--- config.mk ---
export PLATFORM = ihp-sg13g2
export DESIGN_NAME = unpack_pkt_arbiter
export DESIGN_NICKNAME = d
export VERILOG_FILES = /design/src/rtl/unpack_pkt_arbiter.sv
export SDC_FILE = /design/constraint.sdc
export NUM_CORES = 1
export LEC_CHECK = 0
export ABC_AREA = 1
export BUFFER_PORTS_ARGS = -buffer_cell sg13g2_buf_2
export CORE_MARGIN = 22
export CORE_UTILIZATION = 40
export DETAILED_ROUTE_END_ITERATION = 16
export PLACE_DENSITY = 0.88
export SYNTH_ARGS = -nofsm -noshare
export SYNTH_HDL_FRONTEND = slang
export SYNTH_SLANG_ARGS = --single-unit
--- constraint.sdc ---
create_clock -name clk -period 2.2 [get_ports clk]
set_input_delay 0.44 -clock clk [delete_from_list [all_inputs] [get_ports clk]]
set_output_delay 0.44 -clock clk [all_outputs]
set_load 0.05 [all_outputs]
--- src/rtl/unpack_pkt_arbiter.sv ---
// unpack_pkt_arbiter: packet-level round-robin arbiter in front of a shared
// data_unpack. The grant is locked from the sop beat to the eop beat, so
// packets never interleave at the unpacker input. Beats pass straight through.
// Optional feature macro: UNPACK_ARB_TIMEOUT_EN adds a stall watchdog. If the
// owner stops presenting beats for TIMEOUT cycles, the watchdog closes its
// packet with a zero-data eop beat and adds the `timeout` output port.
module unpack_pkt_arbiter #(
   parameter int N_REQ   = 4,
   parameter int DATA_W  = 32,
   parameter int TIMEOUT = 64
) (
   input  logic                      clk,
   input  logic                      rst,
   input  logic [N_REQ-1:0]          req_valid,
   input  logic [N_REQ*DATA_W-1:0]   req_data,
   input  logic [N_REQ-1:0]          req_sop,
   input  logic [N_REQ-1:0]          req_eop,
   output logic [N_REQ-1:0]          req_ready,
   output logic                      um_valid,
   output logic [DATA_W-1:0]         um_data,
   output logic                      um_sop,
   output logic                      um_eop,
   input  logic                      um_ready,
   output logic [N_REQ-1:0]          grant,
   output logic                      busy
`ifdef UNPACK_ARB_TIMEOUT_EN
   ,
   output logic                      timeout
`endif
);

   localparam int                PTR_W    = (N_REQ > 1) ? $clog2(N_REQ) : 1;
   localparam logic [PTR_W:0]    N_EXT    = (PTR_W+1)'(N_REQ);
   localparam logic [PTR_W-1:0]  LAST_IDX = PTR_W'(N_REQ-1);
   localparam logic [N_REQ-1:0]  ONE_HOT0 = N_REQ'(1);

   if (N_REQ < 2 || N_REQ > 8 || TIMEOUT < 1) begin : g_bad_param
      $error("unpack_pkt_arbiter: N_REQ must be 2..8 and TIMEOUT at least 1");
   end

   typedef enum logic [0:0] {
      IDLE = 1'b0,
      LOCK = 1'b1
   } state_t;

   state_t              state;
   state_t              state_next;

   logic [PTR_W-1:0]    rr_ptr;
   logic [PTR_W-1:0]    rr_next;
   logic [PTR_W-1:0]    gidx;
   logic [N_REQ-1:0]    grant_q;
   logic                busy_q;

   logic [N_REQ-1:0]    eligible;
   logic [N_REQ-1:0]    rot;
   logic                win_found;
   logic [PTR_W:0]      win_sum;
   logic [PTR_W:0]      win_wrap;
   logic [PTR_W-1:0]    win_idx;

   logic                sel_valid;
   logic                sel_sop;
   logic                sel_eop;
   logic [DATA_W-1:0]   sel_data;

   logic                inject;
   logic                beat_valid;
   logic                beat_eop;
   logic                pkt_done;

   // A source may only win arbitration with the first beat of a packet
   assign eligible = req_valid & req_sop;

   // Rotate eligibility so bit 0 is the rr pointer, then take the lowest set bit
   always_comb begin
      rot       = N_REQ'({eligible, eligible} >> rr_ptr);
      win_found = 1'b0;
      win_sum   = '0;
      for (int j = N_REQ-1; j >= 0; j--) begin
         if (rot[j]) begin
            win_found = 1'b1;
            win_sum   = {1'b0, rr_ptr} + (PTR_W+1)'(j);
         end
      end
      win_wrap = (win_sum >= N_EXT) ? (win_sum - N_EXT) : win_sum;
      win_idx  = win_wrap[PTR_W-1:0];
   end

   // Pick out the fields of the current owner
   always_comb begin
      sel_valid = 1'b0;
      sel_sop   = 1'b0;
      sel_eop   = 1'b0;
      sel_data  = '0;
      for (int i = 0; i < N_REQ; i++) begin
         if (gidx == PTR_W'(i)) begin
            sel_valid = req_valid[i];
            sel_sop   = req_sop[i];
            sel_eop   = req_eop[i];
            sel_data  = req_data[i*DATA_W +: DATA_W];
         end
      end
   end

   assign rr_next    = (gidx == LAST_IDX) ? '0 : gidx + 1'b1;
   assign beat_valid = inject | sel_valid;
   assign beat_eop   = inject | sel_eop;
   assign pkt_done   = (state == LOCK) && beat_valid && um_ready && beat_eop;

   // State register
   always_ff @(posedge clk or negedge rst) begin
      if (!rst) state <= IDLE;
      else      state <= state_next;
   end

   // Next state and the unpacker-side pass-through; everything is zero while idle
   always_comb begin
      state_next = state;
      req_ready  = '0;
      um_valid   = 1'b0;
      um_data    = '0;
      um_sop     = 1'b0;
      um_eop     = 1'b0;
      case (state)
         IDLE: begin
            if (win_found) state_next = LOCK;
         end
         LOCK: begin
            if (inject) begin
               um_valid = 1'b1;
               um_eop   = 1'b1;
            end else begin
               um_valid  = sel_valid;
               um_data   = sel_data;
               um_sop    = sel_sop;
               um_eop    = sel_eop;
               req_ready = grant_q & {N_REQ{um_ready}};
            end
            if (pkt_done) state_next = IDLE;
         end
         default: state_next = IDLE;
      endcase
   end

   // Owner, grant vector and rr pointer: latched on a win, released after the eop beat
   always_ff @(posedge clk or negedge rst) begin
      if (!rst) begin
         rr_ptr  <= '0;
         gidx    <= '0;
         grant_q <= '0;
         busy_q  <= 1'b0;
      end else if (state == IDLE) begin
         if (win_found) begin
            gidx    <= win_idx;
            grant_q <= ONE_HOT0 << win_idx;
            busy_q  <= 1'b1;
         end
      end else if (pkt_done) begin
         rr_ptr  <= rr_next;
         grant_q <= '0;
         busy_q  <= 1'b0;
      end
   end

   assign grant = grant_q;
   assign busy  = busy_q;

`ifdef UNPACK_ARB_TIMEOUT_EN
   localparam int               CNT_W   = $clog2(TIMEOUT+1);
   localparam logic [CNT_W-1:0] CNT_MAX = CNT_W'(TIMEOUT);
   localparam logic [CNT_W-1:0] CNT_PRE = CNT_W'(TIMEOUT-1);

   logic [CNT_W-1:0] stall_cnt;
   logic             inject_q;
   logic             timeout_q;

   // Stall watchdog: count owner-idle LOCK cycles; at the limit, inject an eop beat
   always_ff @(posedge clk or negedge rst) begin
      if (!rst) begin
         stall_cnt <= '0;
         inject_q  <= 1'b0;
         timeout_q <= 1'b0;
      end else begin
         timeout_q <= 1'b0;
         if (state == IDLE) begin
            stall_cnt <= '0;
            inject_q  <= 1'b0;
         end else if (inject_q) begin
            if (um_ready) inject_q <= 1'b0;
         end else if (sel_valid) begin
            stall_cnt <= '0;
         end else if (stall_cnt == CNT_PRE) begin
            stall_cnt <= CNT_MAX;
            inject_q  <= 1'b1;
            timeout_q <= 1'b1;
         end else begin
            stall_cnt <= stall_cnt + 1'b1;
         end
      end
   end

   assign inject  = inject_q;
   assign timeout = timeout_q;
`else
   assign inject = 1'b0;
`endif

endmodule

==> results of run 1 <==
[worst max-delay path by stage]
stage,startpoint,end,slack [ns]
3_5_place_dp,gidx[1]$_DFFE_PN0P_,um_data[9],0.55
3_3_place_gp,gidx[1]$_DFFE_PN0P_,um_data[4],0.63
5_1_grt,gidx[1]$_DFFE_PN0P_,um_data[9],0.23
2_1_floorplan,gidx[1]$_DFFE_PN0P_,um_data[22],0.75
6_report,gidx[1]$_DFFE_PN0P_,um_data[9],0.36
4_1_cts,gidx[1]$_DFFE_PN0P_,um_data[9],0.37
[through the flow]
step	area [um^2]	cells	hold slack (ns)	util [%]
4_1_cts	4350	434	0.308	68.3
6_report	4350	434	0.302	68.3
5_1_grt	4350	434	0.325	68.3
3_5_place_dp	4300	431	0.298	67.6
3_3_place_gp	4300	431	0.293	67.6
2_1_floorplan	2580	238	0.337	-
[layer usage]
metal	up-vias	global-route usage, %	wire [um]
Metal3	73	16.5	5820
Metal4	0	0	335
Metal2	1240	26.6	6410
Metal5	-	0	0
Metal1	1281	-	-
[registers in the layout (all words and copies together), names as in the netlist]
| name | count |
|---|---|
| busy | 1 |
| gidx | 2 |
| grant | 4 |
| rr_ptr | 2 |
| state | 1 |
[layout make-up]
cell class / count / area, um^2 / share of cell area, %
Timing Repair Buffer: 210 / 1860 / 42.8
Clock buffer: 3 / 43.5 / 1.00
Multi-Input combinational cell: 199 / 1870 / 43.0
Inverter: 12 / 81.6 / 1.88
Sequential cell: 10 / 490 / 11.3
[where the power goes]
part / total, mW / internal (mW) / switching, mW
logic: 2.33 / 0.684 / 1.65
registers: 0.404 / 0.358 / 0.0468
clock network: 0.0857 / 0.0499 / 0.0357
[worst max-delay path, delay by kind of cell (launching register included)]
family	cells	cell delay, ns
buffers and inverters	5	0.74
AND/OR/NAND/NOR	1	0.08
AO/OA/AOI/OAI	2	0.20
flip-flops	1	0.23
[cell usage in the layout (no fill, tap or decap), drive strengths merged]
cell type,n
nand3,11
nand2b,2
xnor2,1
nor3,2
a22oi,66
a21o,1
o21ai,4
buf,213
a21oi,40
nor2,15
inv,12
nor2b,10
dfrbpq,10
nand2,47
[Yosys cell counts]
cell type and number:
nand2_2 4, xnor2_1 1, o21ai_1 4, inv_1 9, nor3_2 1, nand2b_1 2, nor2_2 7, a22oi_1 66
inv_8 1, buf_1 16, a21oi_1 40, buf_8 1, dfrbpq_1 10, nor2b_1 10, inv_2 2, nand2_1 43
nor2_1 8, a21o_1 1, nand3_1 11, nor3_1 1
[logic make-up (layout without fill, tap and decap cells)]
family                    count (synthesis)  after routing
AOI/OAI and AO/OA                       111            111
xor gates and xnor gates                  1              1
DFF                                      10             10
buffers and inverters                    29            225
and+or+nand+nor                          87             87
==> reports/summary.txt, run 1 <==
setup bufs post-CTS: 0
type of the worst min-delay path: flip-flop to flip-flop
largest net degree at the start of global routing: 9
violation count after the first detailed-route iteration: 142
CTS Root Cell: buf_4
multiplexer area fraction after synthesis: 0%
sequential fraction of the synthesis area: 19.0%
status: finished clean
Max Fclk: 542 MHz
total number of vias: 2,594
# fillers: 350
vias in the first global route: 2,421
hpwl dp: 11.2 mm
Buffers on Ports: 186
final clock skew: 0.000962 ns
Via density: 5.98
Setup TNS: 0 ns
Leakage: 158 nW
Critical-path top delay cell: dfrbpq_1
Critical Path Max Stage Delay: 0.23 ns
Routed Antenna Nets: 0
R2R Setup Slk: 0.89 ns
post-synthesis compound-gate area fraction: 43.8%
CTS H-Tree Depth: 1
area grow syn2layout: 68.4%
worst slew pin tran: 0.229 ns
critical path arrival: 1.40 ns
slew margin rel.: 90.9%
Gates resized, CTS repair: 0
total power: 2.82 mW
crit path launch type: flip-flop
max-fanout violation count: 0
antenna violations before repair: 0
GRT Total Usage: 10.5%
ANT cells: 0
top cell type's share of synthesized area: 27.8%
CTS Buf Count: 3
Final Critical Period: 1.84 ns
total wire length: 12.6 mm
RR Startpoint: gidx[0]$_DFFE_PN0P_
initial core utilization: 40.5%
total grt overflow: 0
R2R cell count: 12
Placer Congestion: 0.662
synthesized area per cell: 10.8 um^2
DR pass1 iterations: 4
Setup Viol. Count Final: 0
WL/cell: 29.0 um
global-route wire length before repair: 17.8 mm
clock-pin slew on the worst setup and hold paths: 0.04 ns
die height: 124 um
CTS tree: built
Setup CP Type: flip-flop to primary output
Final Hold Fails: 0
Tap Count: 0
width of the die: 124 um
Placeable Area: 0.00636 mm^2
Worst EP required: 1.76 ns
# hold bufs at CTS: 0
Crit. End Element: primary output
ranking of synthesized cells by area: a22oi_1 (28%), dfrbpq_1 (19%), a21oi_1 (14%)
# DRC: 0
Synth cell types: 20
worst hold path cell count: 2
Yosys reg bits: 10
I/O pins: 187
Die ar.: 0.0155 mm^2
Max rail drop VDD: 9240 uV
num rows: 21
Mapped Area: 0.00258 mm^2
max-cap check violation count: 0
Slew Viols, Final: 0
largest family of logic cells by synthesized area: compound AO/OA/AOI/OAI gates
XOR/XNOR Fraction of Synth Area: 0.563%
Post-Syn Instances: 238
pwr dens: 649 mW/mm^2
Clock Latency Late Sink: 0.16 ns
Synth area leader: a22oi_1
Final Worst Setup Slack: 0.355 ns
share of cells above drive strength 1: 47.0%
critical-path maximum fanout: 8
Ys Warns: 1
Post-Place Setup Slack: 0.555 ns
simple-gate share of the synthesized area: 28.1%
CTS Buffer Depth: 2
RR Endpoint: grant[0]$_DFFE_PN0P_
unrepaired setup endpoints after global routing: no
Hold Path End: grant[0]$_DFFE_PN0P_
Sink Count: 10
final net count: 579
period utilization: 83.9%
crit-path cells: inv_1 -> nand2_1 -> inv_1 -> buf_1 -> buf_1 -> a22oi_1 -> a21oi_1 -> buf_2
Mapped Nets: 381
hold_sp: grant[0]$_DFFE_PN0P_
No activity file was read; power rests on OpenSTA's default activity.
==> run 2, diff against run 1 <==
--- a/config.mk
+++ b/config.mk
@@ -8,9 +8,9 @@
 export ABC_AREA = 1
 export BUFFER_PORTS_ARGS = -buffer_cell sg13g2_buf_2
 export CORE_MARGIN = 22
-export CORE_UTILIZATION = 40
+export CORE_UTILIZATION = 34
 export DETAILED_ROUTE_END_ITERATION = 16
-export PLACE_DENSITY = 0.88
+export PLACE_DENSITY = 0.8
 export SYNTH_ARGS = -nofsm -noshare
 export SYNTH_HDL_FRONTEND = slang
 export SYNTH_SLANG_ARGS = --single-unit
==> constraint.sdc (replaced) <==
create_clock -name clk -period 1.51 [get_ports clk]
set_input_delay 0.302 -clock clk [delete_from_list [all_inputs] [get_ports clk]]
set_output_delay 0.302 -clock clk [all_outputs]
set_load 0.05 [all_outputs]
==> reports/summary.txt, run 2 (synthesis results as in run 1) <==
Post-Place Setup Slack: 0.0478 ns
final instance area: 0.00450 mm^2
violation count after the first detailed-route iteration: 137
# hold bufs at CTS: 0
total grt overflow: 0
Reg area: 494 um^2
# DRC: 0
Setup TNS: 0 ns
dpl cells: 437
total wire length: 12.6 mm
Placer Congestion: 0.656
CTS tree: built
ANT cells: 0
unrepaired setup endpoints after global routing: no
max-cap check violation count: 0
hpwl dp: 11.1 mm
largest net degree at the start of global routing: 9
GRT Total Usage: 9.39%
die height: 131 um
slew margin rel.: 91.4%
clock-pin slew on the worst setup and hold paths: 0.04 ns
WHS: 0.306 ns
period utilization: 95.5%
area of the multi-input gates: 0.00189 mm^2
crit-path leading delay family: buffers and inverters
Final Hold Fails: 0
Placeable Area: 0.00722 mm^2
DR pass1 iterations: 4
CTS Buffer Depth: 2
worst slew pin tran: 0.216 ns
Routed Antenna Nets: 0
pwr dens: 956 mW/mm^2
combinational share of power: 83.1%
antenna violations before repair: 0
max FFs per register: 4
Final Critical Period: 1.44 ns
critical-path maximum fanout: 8
Sink Count: 10
Flop pwr share: 13.8%
Critical Path Max Stage Delay: 0.22 ns
final clock skew: 0.000266 ns
share of cells above drive strength 1: 51.1%
Setup Viol. Count Final: 0
Crit. End Element: primary output
WL/cell: 28.6 um
Pint: 1.75 mW
final net count: 585
Buffers on Ports: 186
Clock Latency Late Sink: 0.17 ns
Max rail drop VDD: 24,100 uV
Clk pwr share: 3.0%
Final Worst Setup Slack: 0.0676 ns
Worst EP required: 1.21 ns
Net Sw Power: 2.56 mW
# fillers: 422
Slew Viols, Final: 0
WP buf/inv: 5
crit-path cells: inv_1 -> nand2_2 -> inv_4 -> buf_2 -> buf_2 -> a22oi_1 -> a21oi_1 -> buf_2
crit-path most repeated cell: buf_2
Switching Share: 59.4%
most frequent cells in the layout: buf_2 (193), a22oi_1 (66), nand2_1 (41)
Tap Count: 0
num rows: 22
CTS H-Tree Depth: 1
CTS Buf Count: 3
Leakage: 202 nW
initial core utilization: 35.7%
I/O pins: 187
most common cell after layout, fill and taps aside: buf_2
Die ar.: 0.0172 mm^2
Via density: 5.74
final non-filler cell total: 440
setup bufs post-CTS: 0
CTS Root Cell: buf_4
crit path launch type: flip-flop
vias in the first global route: 2,367
max-fanout violation count: 0
width of the die: 131 um
type of the worst min-delay path: primary input to async pin
Placement Cell Area: 0.00436 mm^2
area grow syn2layout: 74.5%
total number of vias: 2,524
Critical-path top delay cell: dfrbpq_2
Max Fclk: 693 MHz
Setup CP Type: flip-flop to primary output
critical path arrival: 1.14 ns
status: finished clean
global-route wire length before repair: 17.8 mm
run 2: cell count changes in the layout (fill, tap and decap cells not counted), sizes merged:
cell / delta
buf: +6
run 2: layout make-up:
class                   instances  area share (%)
repair buffers                216            44.2
flip-flops and latches         10            11.0
clock buffers                   3           0.967
inverters                      12            1.98
multi-input cells             199            41.9
run 2: stage by stage:
| stage | util (%) | total power, mW |
|---|---|---|
| 4_1_cts | 61.2 | 4.16 |
| 3_5_place_dp | 60.3 | 4.00 |
| 2_1_floorplan | - | 3.00 |
| 5_1_grt | 62.3 | 4.55 |
| 6_report | 62.3 | 4.30 |
| 3_3_place_gp | 60.2 | 3.97 |
run 2: power by group through the flow:
| stage | logic, mW | clock network [mW] | registers [mW] |
|---|---|---|---|
| 6_report | 3.58 | 0.130 | 0.596 |
| 5_1_grt | 3.80 | 0.142 | 0.610 |
| 4_1_cts | 3.45 | 0.130 | 0.589 |
| 3_5_place_dp | 3.41 | 0 | 0.590 |
| 3_3_place_gp | 3.38 | 0 | 0.590 |
| 2_1_floorplan | 2.33 | 0 | 0.669 |
run 2: worst paths after layout:
kind	endpoint	cells after the start	slack, ns	start
min in group clk	grant[2]$_DFFE_PN0P_	2	0.31	grant[2]$_DFFE_PN0P_
min reg2reg	grant[2]$_DFFE_PN0P_	2	0.31	grant[2]$_DFFE_PN0P_
max	um_data[11]	8	0.07	gidx[1]$_DFFE_PN0P_
max reg2reg	grant[0]$_DFFE_PN0P_	13	0.32	rr_ptr[0]$_DFFE_PN0P_
min	grant[2]$_DFFE_PN0P_	1	0.31	rst
max in group asynchronous	gidx[1]$_DFFE_PN0P_	2	0.92	rst
run 2: timing repair:
item	4_1_cts	5_1_grt
cloned	0	0
gates resized for setup	8	19
endpoints found under the setup margin	26	30
run 2: worst register-to-register path: stages, from the launching register on:
cell and delay [ns]:
dfrbpq_1 0.19, buf_2 0.16, inv_8 0.05, nand2_1 0.04, nand2_1 0.09, nand2_1 0.08, nand2_2 0.07, nand2_1 0.06
nand2_1 0.05, nand2_1 0.05, nand2_2 0.07, nor2_1 0.09, nand2_1 0.06, nand2_1 0.03
run 2: layer usage:
layer | track usage, % | routed length (um)
Metal4 | 0 | 433
Metal2 | 24.9 | 6810
Metal5 | 0 | 0
Metal3 | 14.0 | 5330
==> run 3, diff against run 2 <==
--- a/config.mk
+++ b/config.mk
@@ -10,6 +10,7 @@
 export CORE_MARGIN = 22
 export CORE_UTILIZATION = 34
 export DETAILED_ROUTE_END_ITERATION = 16
+export GPL_TIMING_DRIVEN = 0
 export PLACE_DENSITY = 0.8
 export SYNTH_ARGS = -nofsm -noshare
 export SYNTH_HDL_FRONTEND = slang
==> reports/summary.txt, run 3 (synthesis results as in run 1) <==
final clock skew: 0.000486 ns
share of cells above drive strength 1: 53.9%
violation count after the first detailed-route iteration: 221
CTS H-Tree Depth: 1
Routed Antenna Nets: 0
Tap Count: 0
Placer Congestion: 0.644
type of the worst min-delay path: primary input to async pin
num rows: 22
# fillers: 402
area grow syn2layout: 90.2%
Placement Cell Area: 0.00440 mm^2
total grt overflow: 0
critical path arrival: 1.16 ns
Clock Latency Late Sink: 0.17 ns
Clk pwr share: 2.6%
antenna violations before repair: 0
total number of vias: 2,754
Worst EP required: 1.21 ns
CTS Buffer Depth: 2
pwr dens: 1010 mW/mm^2
Final Hold Fails: 0
CTS Buf Count: 3
Die ar.: 0.0172 mm^2
Buffers on Ports: 186
largest net degree at the start of global routing: 9
Sink Count: 10
Setup CP Type: flip-flop to primary output
global-route wire length before repair: 19.0 mm
Flop pwr share: 12.1%
Net Sw Power: 2.75 mW
Crit. End Element: primary output
most common cell after layout, fill and taps aside: buf_2
WL/cell: 31.2 um
R2R cell count: 12
total power: 4.97 mW
DR pass1 iterations: 4
critical-path maximum fanout: 8
ANT cells: 0
# DRC: 0
die height: 131 um
Max Fclk: 685 MHz
Setup TNS: 0 ns
slew margin rel.: 90.5%
combinational share of power: 85.3%
max-cap check violation count: 0
Switching Share: 55.3%
total wire length: 14.0 mm
initial core utilization: 35.7%
CTS tree: built
Pint: 2.22 mW
Max rail drop VDD: 12,500 uV
status: finished clean
hpwl dp: 11.7 mm
I/O pins: 187
final net count: 594
crit path launch type: flip-flop
final instance area: 0.00491 mm^2
clock-pin slew on the worst setup and hold paths: 0.04 ns
Final Critical Period: 1.46 ns
period utilization: 96.7%
Leakage: 185 nW
Via density: 6.13
# hold bufs at CTS: 0
Post-Route Utilization: 67.9%
crit-path cells: inv_2 -> nand2_2 -> inv_4 -> buf_1 -> buf_4 -> a22oi_1 -> a21oi_1 -> buf_8
Critical-path top delay cell: dfrbpq_2
worst slew pin tran: 0.239 ns
most frequent cells in the layout: buf_2 (173), a22oi_1 (66), nand2_1 (41)
Placeable Area: 0.00722 mm^2
Slew Viols, Final: 0
CTS Root Cell: buf_4
width of the die: 131 um
max-fanout violation count: 0
Critical Path Max Stage Delay: 0.22 ns
GRT Total Usage: 10.1%
Setup Viol. Count Final: 0
unrepaired setup endpoints after global routing: yes
vias in the first global route: 2,525
max FFs per register: 4
[run 3: worst max-delay path: cells and delay by family, from the launching register on]
family                 cells  cell delay, ns
buffers and inverters      5            0.49
AOI/OAI and AO/OA          2            0.20
and+or+nand+nor            1            0.08
DFF                        1            0.22
[run 3: final timing paths]
check                                      startpoint              endpoint  slack [ns]
worst max-delay path              gidx[0]$_DFFE_PN0P_           um_data[10]        0.05
worst min-delay path                              rst  grant[3]$_DFFE_PN0P_        0.31
worst max register to register  rr_ptr[0]$_DFFE_PN0P_  grant[2]$_DFFE_PN0P_        0.14
worst min register to register   grant[3]$_DFFE_PN0P_  grant[3]$_DFFE_PN0P_        0.32
max in group asynchronous                         rst  grant[1]$_DFFE_PN0P_        0.90
min in group clk                 grant[3]$_DFFE_PN0P_  grant[3]$_DFFE_PN0P_        0.32
[run 3: timing repair]
action | CTS | global route
setup buffers | 2 | 2
pin swaps | 1 | 1
setup endpoints to repair | 25 | 25
gates cloned | 0 | 0
hold endpoints to repair | 0 | 0
resized for setup | 29 | 60
[run 3: final cells by class]
class	instances	area [um^2]	share of cell area, %
timing repair buffer	208	2200	44.8
clock buffer	3	43.5	0.887
inverter	12	92.5	1.89
sequential	10	494	10.1
buffer	17	154	3.14
multi-input combinational	199	1930	39.2
[run 3: layer usage]
layer	GRT usage [%]	share of wire, %	routed length [um]	up-vias
Metal1	-	-	-	1312
Metal2	27.3	53	7410	1308
Metal3	14.3	40	5660	134
Metal4	0.431	6.6	924	0
Metal5	0	0	0	-
[run 3: metrics by stage]
step	hold WS (ns)	worst slack, ns	std cells
final	0.312	0.0497	449
after global routing	0.309	-0.0292	449
after CTS	0.310	0.00455	447
after detailed placement	0.306	-0.0182	442
after global placement	0.292	0.0709	424
after floorplan	0.337	0.198	238
[run 3: power groups by stage]
stage / Clock (mW) / Sequential (mW) / Combinational, mW
floorplan: 0 / 0.669 / 2.33
global placement: 0 / 0.596 / 3.35
detailed placement: 0 / 0.596 / 3.50
CTS: 0.132 / 0.602 / 3.66
global route: 0.142 / 0.614 / 4.46
finish: 0.130 / 0.602 / 4.24
